`config.mk`:
```
export PLATFORM = ihp-sg13g2
export DESIGN_NAME = rx_line_assembler_flat
export DESIGN_NICKNAME = d
export VERILOG_FILES = /design/src/rtl/rx_line_assembler_if.sv /design/src/rtl/rx_line_assembler.sv /design/src/flat_wrapper.sv
export SDC_FILE = /design/constraint.sdc
export NUM_CORES = 1
export LEC_CHECK = 0
export BUFFER_PORTS_ARGS = -buffer_cell sg13g2_buf_2
export CAP_MARGIN = 10
export CORE_AREA = 30 30 370 204
export DETAILED_ROUTE_END_ITERATION = 8
export DIE_AREA = 0 0 400 234
export PLACE_DENSITY = 0.59
export SYNTH_ARGS = -nofsm -noshare
export SYNTH_HDL_FRONTEND = slang
export SYNTH_SLANG_ARGS = --single-unit
```
`constraint.sdc`:
```
create_clock -name clk_line_asm -period 9.59 [get_ports clk_line_asm]
set_input_delay 1.918 -clock clk_line_asm [delete_from_list [all_inputs] [get_ports clk_line_asm]]
set_output_delay 1.918 -clock clk_line_asm [all_outputs]
set_load 0.01 [all_outputs]
```
`src/rtl/rx_line_assembler_if.sv`:
```
// Byte-in / line-out bundle for rx_line_assembler.
// master = assembler side, slave = UART/consumer side.
interface rx_line_assembler_if #(
  parameter int MAX_LEN = 16,
  parameter int LEN_W   = 5
);
  logic [7:0]           in_byte;
  logic                 in_valid;
  logic [8*MAX_LEN-1:0] line_data;
  logic [LEN_W-1:0]     line_len;
  logic                 line_valid;
  logic                 line_ready;
  logic                 line_overflow;
  logic                 line_dropped;
  logic [7:0]           out_byte;

  modport master (
    input  in_byte,
    input  in_valid,
    input  line_ready,
    output line_data,
    output line_len,
    output line_valid,
    output line_overflow,
    output line_dropped,
    output out_byte
  );

  modport slave (
    output in_byte,
    output in_valid,
    output line_ready,
    input  line_data,
    input  line_len,
    input  line_valid,
    input  line_overflow,
    input  line_dropped,
    input  out_byte
  );
endinterface

```
`src/rtl/rx_line_assembler.sv`:
```
// Assembles UART RX bytes into CR/LF terminated lines
// and hands them out through a valid/ready register.
module rx_line_assembler #(
  parameter int MAX_LEN    = 16,
  parameter int LEN_W      = 5,
  parameter int DROP_EMPTY = 1
) (
  input logic              clk_line_asm,
  input logic              rst_line_asm,
  rx_line_assembler_if.master bus
);

  localparam logic [0:0] COLLECT = 1'b0;
  localparam logic [0:0] DISCARD = 1'b1;

  localparam int              DW      = 8 * MAX_LEN;
  localparam logic [LEN_W-1:0] MAX_CNT = LEN_W'(MAX_LEN);

  logic [0:0]       state;
  logic [DW-1:0]    buf_q;
  logic [LEN_W-1:0] count;

  logic [DW-1:0]    data_q;
  logic [LEN_W-1:0] len_q;
  logic             valid_q;
  logic             ovf_q;
  logic             drop_q;
  logic [7:0]       last_q;

  logic             is_term;
  logic             in_col;
  logic             empty;
  logic             complete;
  logic             out_free;
  logic             load;
  logic             drop;
  logic             store;
  logic             ovf;
  logic [DW-1:0]    masked;

  assign is_term  = (bus.in_byte == 8'h0D)
                 || (bus.in_byte == 8'h0A);
  assign in_col   = bus.in_valid && (state == COLLECT);
  assign empty    = (count == '0) && (DROP_EMPTY != 0);
  assign complete = in_col && is_term && !empty;
  assign out_free = !valid_q || bus.line_ready;
  assign load     = complete && out_free;
  assign drop     = complete && !out_free;
  assign store    = in_col && !is_term && (count < MAX_CNT);
  assign ovf      = in_col && !is_term && (count == MAX_CNT);

  // Stale bytes from earlier longer lines must not leak out.
  always_comb begin
    masked = '0;
    for (int k = 0; k < MAX_LEN; k++) begin
      if (LEN_W'(k) < count)
        masked[8*k +: 8] = buf_q[8*k +: 8];
    end
  end

  always_ff @(posedge clk_line_asm or posedge rst_line_asm) begin
    if (rst_line_asm) begin
      state <= COLLECT;
      count <= '0;
      buf_q <= '0;
    end else if (bus.in_valid) begin
      unique case (state)
        COLLECT: begin
          if (is_term) begin
            count <= '0;
          end else if (count < MAX_CNT) begin
            count <= count + 1'b1;
          end else begin
            state <= DISCARD;
            count <= '0;
          end
        end
        DISCARD: begin
          if (is_term)
            state <= COLLECT;
        end
        default: state <= COLLECT;
      endcase
      for (int k = 0; k < MAX_LEN; k++) begin
        if (store && (count == LEN_W'(k)))
          buf_q[8*k +: 8] <= bus.in_byte;
      end
    end
  end

  always_ff @(posedge clk_line_asm or posedge rst_line_asm) begin
    if (rst_line_asm) begin
      data_q  <= '0;
      len_q   <= '0;
      valid_q <= 1'b0;
      ovf_q   <= 1'b0;
      drop_q  <= 1'b0;
      last_q  <= 8'h00;
    end else begin
      ovf_q  <= ovf;
      drop_q <= drop;
      if (load) begin
        data_q  <= masked;
        len_q   <= count;
        valid_q <= 1'b1;
      end else if (valid_q && bus.line_ready) begin
        valid_q <= 1'b0;
      end
      if (bus.in_valid && !is_term)
        last_q <= bus.in_byte;
    end
  end

  assign bus.line_data     = data_q;
  assign bus.line_len      = len_q;
  assign bus.line_valid    = valid_q;
  assign bus.line_overflow = ovf_q;
  assign bus.line_dropped  = drop_q;
  assign bus.out_byte      = last_q;

endmodule
```
`src/flat_wrapper.sv`:
```
// flat-port wrapper written by rule: the top's interface ports become plain ports
module rx_line_assembler_flat 
#(
  parameter int MAX_LEN    = 16,
  parameter int LEN_W      = 5,
  parameter int DROP_EMPTY = 1
)
  (clk_line_asm, rst_line_asm, bus_in_byte, bus_in_valid, bus_line_ready, bus_line_data, bus_line_len, bus_line_valid, bus_line_overflow, bus_line_dropped, bus_out_byte);
  rx_line_assembler_if #(.MAX_LEN(MAX_LEN), .LEN_W(LEN_W)) bus_i ();
  input logic clk_line_asm;
  input logic rst_line_asm;
  input wire logic [$bits(bus_i.in_byte)-1:0] bus_in_byte;
  input wire logic [$bits(bus_i.in_valid)-1:0] bus_in_valid;
  input wire logic [$bits(bus_i.line_ready)-1:0] bus_line_ready;
  output wire logic [$bits(bus_i.line_data)-1:0] bus_line_data;
  output wire logic [$bits(bus_i.line_len)-1:0] bus_line_len;
  output wire logic [$bits(bus_i.line_valid)-1:0] bus_line_valid;
  output wire logic [$bits(bus_i.line_overflow)-1:0] bus_line_overflow;
  output wire logic [$bits(bus_i.line_dropped)-1:0] bus_line_dropped;
  output wire logic [$bits(bus_i.out_byte)-1:0] bus_out_byte;
  assign bus_i.in_byte = bus_in_byte;
  assign bus_i.in_valid = bus_in_valid;
  assign bus_i.line_ready = bus_line_ready;
  assign bus_line_data = bus_i.line_data;
  assign bus_line_len = bus_i.line_len;
  assign bus_line_valid = bus_i.line_valid;
  assign bus_line_overflow = bus_i.line_overflow;
  assign bus_line_dropped = bus_i.line_dropped;
  assign bus_out_byte = bus_i.out_byte;
  rx_line_assembler #(.MAX_LEN(MAX_LEN), .LEN_W(LEN_W), .DROP_EMPTY(DROP_EMPTY)) u_core (.clk_line_asm(clk_line_asm), .rst_line_asm(rst_line_asm), .bus(bus_i));
endmodule
```
==> impl_metrics.tcl, run 1 <==
set metrics [dict create \
    rsz0062_at_grt "no" \
    yosys_register_bits 278 \
    synth.distinct_cells 29 \
    ctsHtreeMaxLevel 3 \
    drv_fanout 0 \
    drive_above_1_share 0.178 \
    cts_hold_buf 0 \
    seq_area_frac_synth 0.644 \
    syn_area_um2 21100 \
    io_pins 156 \
    cellPowerDensity_nw_per_um2 142 \
    antenna_found_initial 0 \
    finalSetupViolations 0 \
    cts_resized 0 \
    netlist.area_leader.share 0.644 \
    initial_core_util 0.366 \
    die_area_um2 93600 \
    fin_tns_setup_ns 0 \
    antenna_left 0 \
    die_w_um 400 \
    drt-vias-per-instance 6.19 \
    worstPathRequired_ns 9.73 \
    p_total_uw 3490 \
    synthTopCellsByArea "dfrbpq_1 (64%), mux2_1 (12%), nand2_1 (8.6%), o21ai_1 (5.7%), buf_4 (3.1%)" \
    worstPathMaxFanout 8 \
    cts_buffers 44 \
    fin_crit_ns 3.82 \
    grt_pass1_wl_mm 65.0 \
    start_kind "input pin" \
    clk_pin_slew_ns 0.02 \
    max_slew_margin 0.716 \
    grt_pass1_vias 8344 \
    hpwl_mm 34.3 \
    fin_nets 1217 \
    numPortBuffers 155 \
    maxCapViolations 0 \
    cts.sinks 278 \
    worstHoldPathType "flip-flop to flip-flop" \
    worst_setup_path_end_kind "flip-flop" \
    synth_top_area_cell "dfrbpq_1" \
    core-area_um2 57700 \
    critPathKind "input pin to flip-flop" \
    p_leak_uw 2.25 \
    synth.net_count 977 \
    first_pass_iters 4 \
    cts_tree "done" \
    gr-total-overflow 0 \
    grt_usage 0.0611 \
    fmax_mhz 262 \
    syn_avg_cell_area_um2 21.9 \
    clk_latency_ns 0.27 \
    ir_worst_vdd_mv 1.62 \
    grt_start_max_net_pins 9 \
    wl_per_cell_um 36.8 \
    syn_to_final_growth_pct 16.2 \
    diodes 0 \
    slew_violations 0 \
    drt_wl_total_mm 44.5 \
    status "complete, no violations" \
    place_congestion 0.505 \
    fill_cells 3331 \
    vias 7487 \
    tightestPinTransition_ns 0.713 \
    root_buffer "buf_16" \
    first_iter_violations 260 \
    post-cts-setup-buffers 0 \
    cp.arrival_ns 3.96 \
    tap_cells 0 \
    yosysWarnings 1 \
    drc 0 \
    postSynthCellCount 965 \
    clock-skew-final_ns 0.00495 \
    period_share 0.398 \
    hold_viol_final 0 \
    ys.flop_type "dfrbpq_1" \
    clk_path_buf_depth 3 \
    fp.dieH_um 234 \
    num_rows 45 \
]
==> state kept, by name, indices dropped and copies added, names as in the netlist <==
| register | flops |
|---|---|
| u_core.buf_q | 128 |
| u_core.bus.line_data | 128 |
| u_core.bus.out_byte | 8 |
| u_core.bus.line_len | 5 |
| u_core.count | 5 |
| u_core.bus.line_dropped | 1 |
| u_core.bus.line_overflow | 1 |
| u_core.bus.line_valid | 1 |
| u_core.state | 1 |
==> layout by cell type (no fill, tap or decap) <==
cell / netlist / routed
dfrbpq_1: 278 / 278
nand2_1: 251 / 251
buf_2: 10 / 155
mux2_1: 145 / 145
o21ai_1: 134 / 134
buf_1: 22 / 125
buf_16: 0 / 49
nand3_1: 9 / 9
nand2b_1: 8 / 8
nor2_1: 7 / 7
nand4_1: 6 / 6
nor4_2: 5 / 5
inv_1: 5 / 5
a21o_1: 5 / 5
nor3_1: 4 / 4
a21oi_1: 4 / 4
inv_2: 2 / 3
and3_1: 3 / 3
nand3b_1: 2 / 2
and2_1: 2 / 2
nor4_1: 2 / 2
nor2b_1: 1 / 1
a22oi_1: 1 / 1
nor2_2: 1 / 1
nor3_2: 1 / 1
a221oi_1: 1 / 1
or2_1: 1 / 1
nand2_2: 1 / 1
==> synthesized netlist by cell type, types with 4 or more instances <==
cell / n
buf_4: 45
nand2b_1: 8
nand4_1: 6
inv_1: 5
nor2_1: 7
mux2_1: 145
nor4_2: 5
buf_2: 10
dfrbpq_1: 278
buf_1: 22
nor3_1: 4
a21oi_1: 4
o21ai_1: 134
nand2_1: 251
buf_8: 9
a21o_1: 5
nand3_1: 9
==> final timing paths <==
kind	start	to	slack, ns	cells past startpoint
worst max-delay path	bus_in_byte[1]	u_core.bus.line_data[75]	5.77	14
max in group asynchronous	rst_line_asm	u_core.buf_q[25]	6.07	9
min in group asynchronous	rst_line_asm	u_core.bus.line_data[99]	2.00	2
worst min-delay path	u_core.bus.line_data[44]	u_core.bus.line_data[44]	0.28	2
worst max register to register	u_core.count[1]	u_core.bus.line_data[75]	7.38	12
worst min register to register	u_core.bus.line_data[44]	u_core.bus.line_data[44]	0.28	2
==> cell families (layout without fill, tap and decap cells) <==
family                 Yosys count  in the layout  synth area share
AOI/OAI and AO/OA              145            145            0.0634
muxes                          145            145             0.124
buffers and inverters           93            337            0.0547
and+or+nand+nor                304            304             0.113
DFF                            278            278             0.644
==> per-layer routing <==
layer | global-route usage | wire length, µm | up-vias
Metal4 | 0 | 399 | 0
Metal1 | - | - | 3942
Metal5 | 0 | 0 | -
Metal2 | 0.135 | 22300 | 3497
Metal3 | 0.111 | 21800 | 48
==> report_power, final <==
| group | switching, µW | internal [µW] | total, µW |
|---|---|---|---|
| Sequential | 93.5 | 1910 | 2010 |
| Combinational | 203 | 177 | 380 |
| Clock | 356 | 743 | 1100 |
| Total | 652 | 2830 | 3490 |
==> stage by stage <==
step                instances  worst slack [ns]  hold slack (ns)  instance area (µm²)  utilization
floorplan                 965              2.77            0.272                21100            -
global placement         1159              5.56            0.273                22300        0.387
detailed placement       1159              5.51            0.275                22300        0.387
CTS                      1209              5.82            0.282                24600        0.426
global route             1209              5.56            0.292                24600        0.426
finish                   1209              5.77            0.277                24600        0.426
==> critical path, stage by stage <==
cell and delay (ns):
buf_2 0.13, buf_1 0.19, nand2b_1 0.09, o21ai_1 0.15
nand4_1 0.25, buf_1 0.22, buf_1 0.15, buf_1 0.14
buf_1 0.16, buf_1 0.14, buf_1 0.15, buf_1 0.15
nand2_1 0.06, o21ai_1 0.04
==> layout make-up <==
cell class / instances / area (µm²) / area share
Clock buffer: 49 / 2220 / 0.0905
Clock inverter: 1 / 7.26 / 0.000295
Inverter: 7 / 41.7 / 0.00170
Multi-Input combinational cell: 594 / 6370 / 0.259
Sequential cell: 278 / 13600 / 0.554
Timing Repair Buffer: 280 / 2310 / 0.0941
Power figures use the tool's default switching activity.
==> run 2, diff against run 1 <==
Clock period 9.59 ns to 3.8 ns, I/O delays scaled along.
==> impl_metrics.tcl, run 2 (synthesis gave the netlist of run 1 again) <==
set metrics [dict create \
    status "complete, no violations" \
    max_slew_margin 0.716 \
    die_area_um2 93600 \
    cts_hold_buf 0 \
    core-area_um2 57700 \
    register_area_um2 13600 \
    finalSetupViolations 0 \
    hold_viol_final 0 \
    period_share 0.594 \
    grt_usage 0.0618 \
    gr-total-overflow 0 \
    finalWorstSetupSlack_ns 1.54 \
    final_common_cell "dfrbpq_1" \
    syn_to_final_growth_pct 16.1 \
    ctsHtreeMaxLevel 3 \
    grt_pass1_wl_mm 65.4 \
    critPathKind "input pin to flip-flop" \
    wl_per_cell_um 37.1 \
    cts_tree "done" \
    cts_buffers 44 \
    rsz0062_at_grt "no" \
    maxCapViolations 0 \
    fmax_mhz 443 \
    cts.sinks 278 \
    root_buffer "buf_16" \
    grt_pass1_vias 8442 \
    fill_cells 3347 \
    drc 0 \
    final_cell_mix "dfrbpq_1 (278), nand2_1 (251), buf_2 (159), mux2_1 (145), o21ai_1 (134)" \
    fin_nets 1214 \
    cellPowerDensity_nw_per_um2 359 \
    grt_start_max_net_pins 9 \
    clock-skew-final_ns 0.00479 \
    first_iter_violations 250 \
    drt_wl_total_mm 44.7 \
    post-cts-setup-buffers 0 \
    io_pins 156 \
    initial_core_util 0.366 \
    clk_latency_ns 0.27 \
    worstPathMaxFanout 8 \
    drv_fanout 0 \
    cts_resized 0 \
    antenna_found_initial 0 \
    place_congestion 0.510 \
    worstPathRequired_ns 3.95 \
    num_rows 45 \
    numPortBuffers 155 \
    clk_path_buf_depth 3 \
    diodes 0 \
    multiInputGateArea_um2 6370 \
    fin_tns_setup_ns 0 \
    fin_crit_ns 2.26 \
    fp.dieH_um 234 \
    drive_above_1_share 0.182 \
    clk_pin_slew_ns 0.02 \
    first_pass_iters 4 \
    ir_worst_vdd_mv 8.26 \
    cp.arrival_ns 2.41 \
    hpwl_mm 34.4 \
    worstHoldPathType "flip-flop to flip-flop" \
    antenna_left 0 \
    dp_slack_ns 1.24 \
    worst_setup_path_end_kind "flip-flop" \
    start_kind "input pin" \
    tap_cells 0 \
    vias 7524 \
    die_w_um 400 \
    p_leak_uw 2.25 \
    tightestPinTransition_ns 0.711 \
    drt-vias-per-instance 6.24 \
    slew_violations 0 \
]
[run 2: worst max-delay path, cell delays in order]
cell	delay [ns]
buf_2	0.11
nand3b_1	0.10
o21ai_1	0.09
nand3_1	0.15
buf_1	0.17
buf_1	0.19
nand4_1	0.58
mux2_1	0.25
[run 2: routing by layer]
metal   up-vias  global-route usage  wire length, µm
Metal4        4             0.00126              476
Metal3       91               0.114            22000
Metal5        -                   0               28
Metal2     3502               0.134            22200
Metal1     3927                   -                -
[run 2: power breakdown]
part           total (µW)  switching, µW  internal, µW
registers            5060            229          4830
logic                 969            523           446
clock network        2780            904          1880
[run 2: through the flow]
step           utilization  cells  cell area [µm²]  total power (µW)  hold WS, ns
6_report             0.425   1206            24600              8810        0.278
5_1_grt              0.425   1206            24600              9090        0.295
4_1_cts              0.425   1206            24600              8850        0.279
3_5_place_dp         0.387   1156            22300              6070        0.274
3_3_place_gp         0.387   1156            22300              6060        0.273
2_1_floorplan            -    965            21100              5790        0.272
[run 2: area by class of cell]
type / count / share of cell area
Clock buffer: 49 / 0.0905
Clock inverter: 1 / 0.000296
Inverter: 7 / 0.00177
Multi-Input combinational cell: 594 / 0.259
Sequential cell: 278 / 0.555
Timing Repair Buffer: 277 / 0.0936
[run 2: final timing paths]
check                                         start                       end  slack (ns)  cells past startpoint
max reg2reg                         u_core.count[0]  u_core.bus.line_data[15]        1.90                      8
min reg2reg                u_core.bus.line_data[71]  u_core.bus.line_data[71]        0.28                      2
max                                  bus_in_byte[1]          u_core.buf_q[50]        1.54                      8
min in group asynchronous              rst_line_asm         u_core.buf_q[111]        0.93                      3
max in group asynchronous              rst_line_asm  u_core.bus.line_data[78]        2.09                      6
min                        u_core.bus.line_data[71]  u_core.bus.line_data[71]        0.28                      2
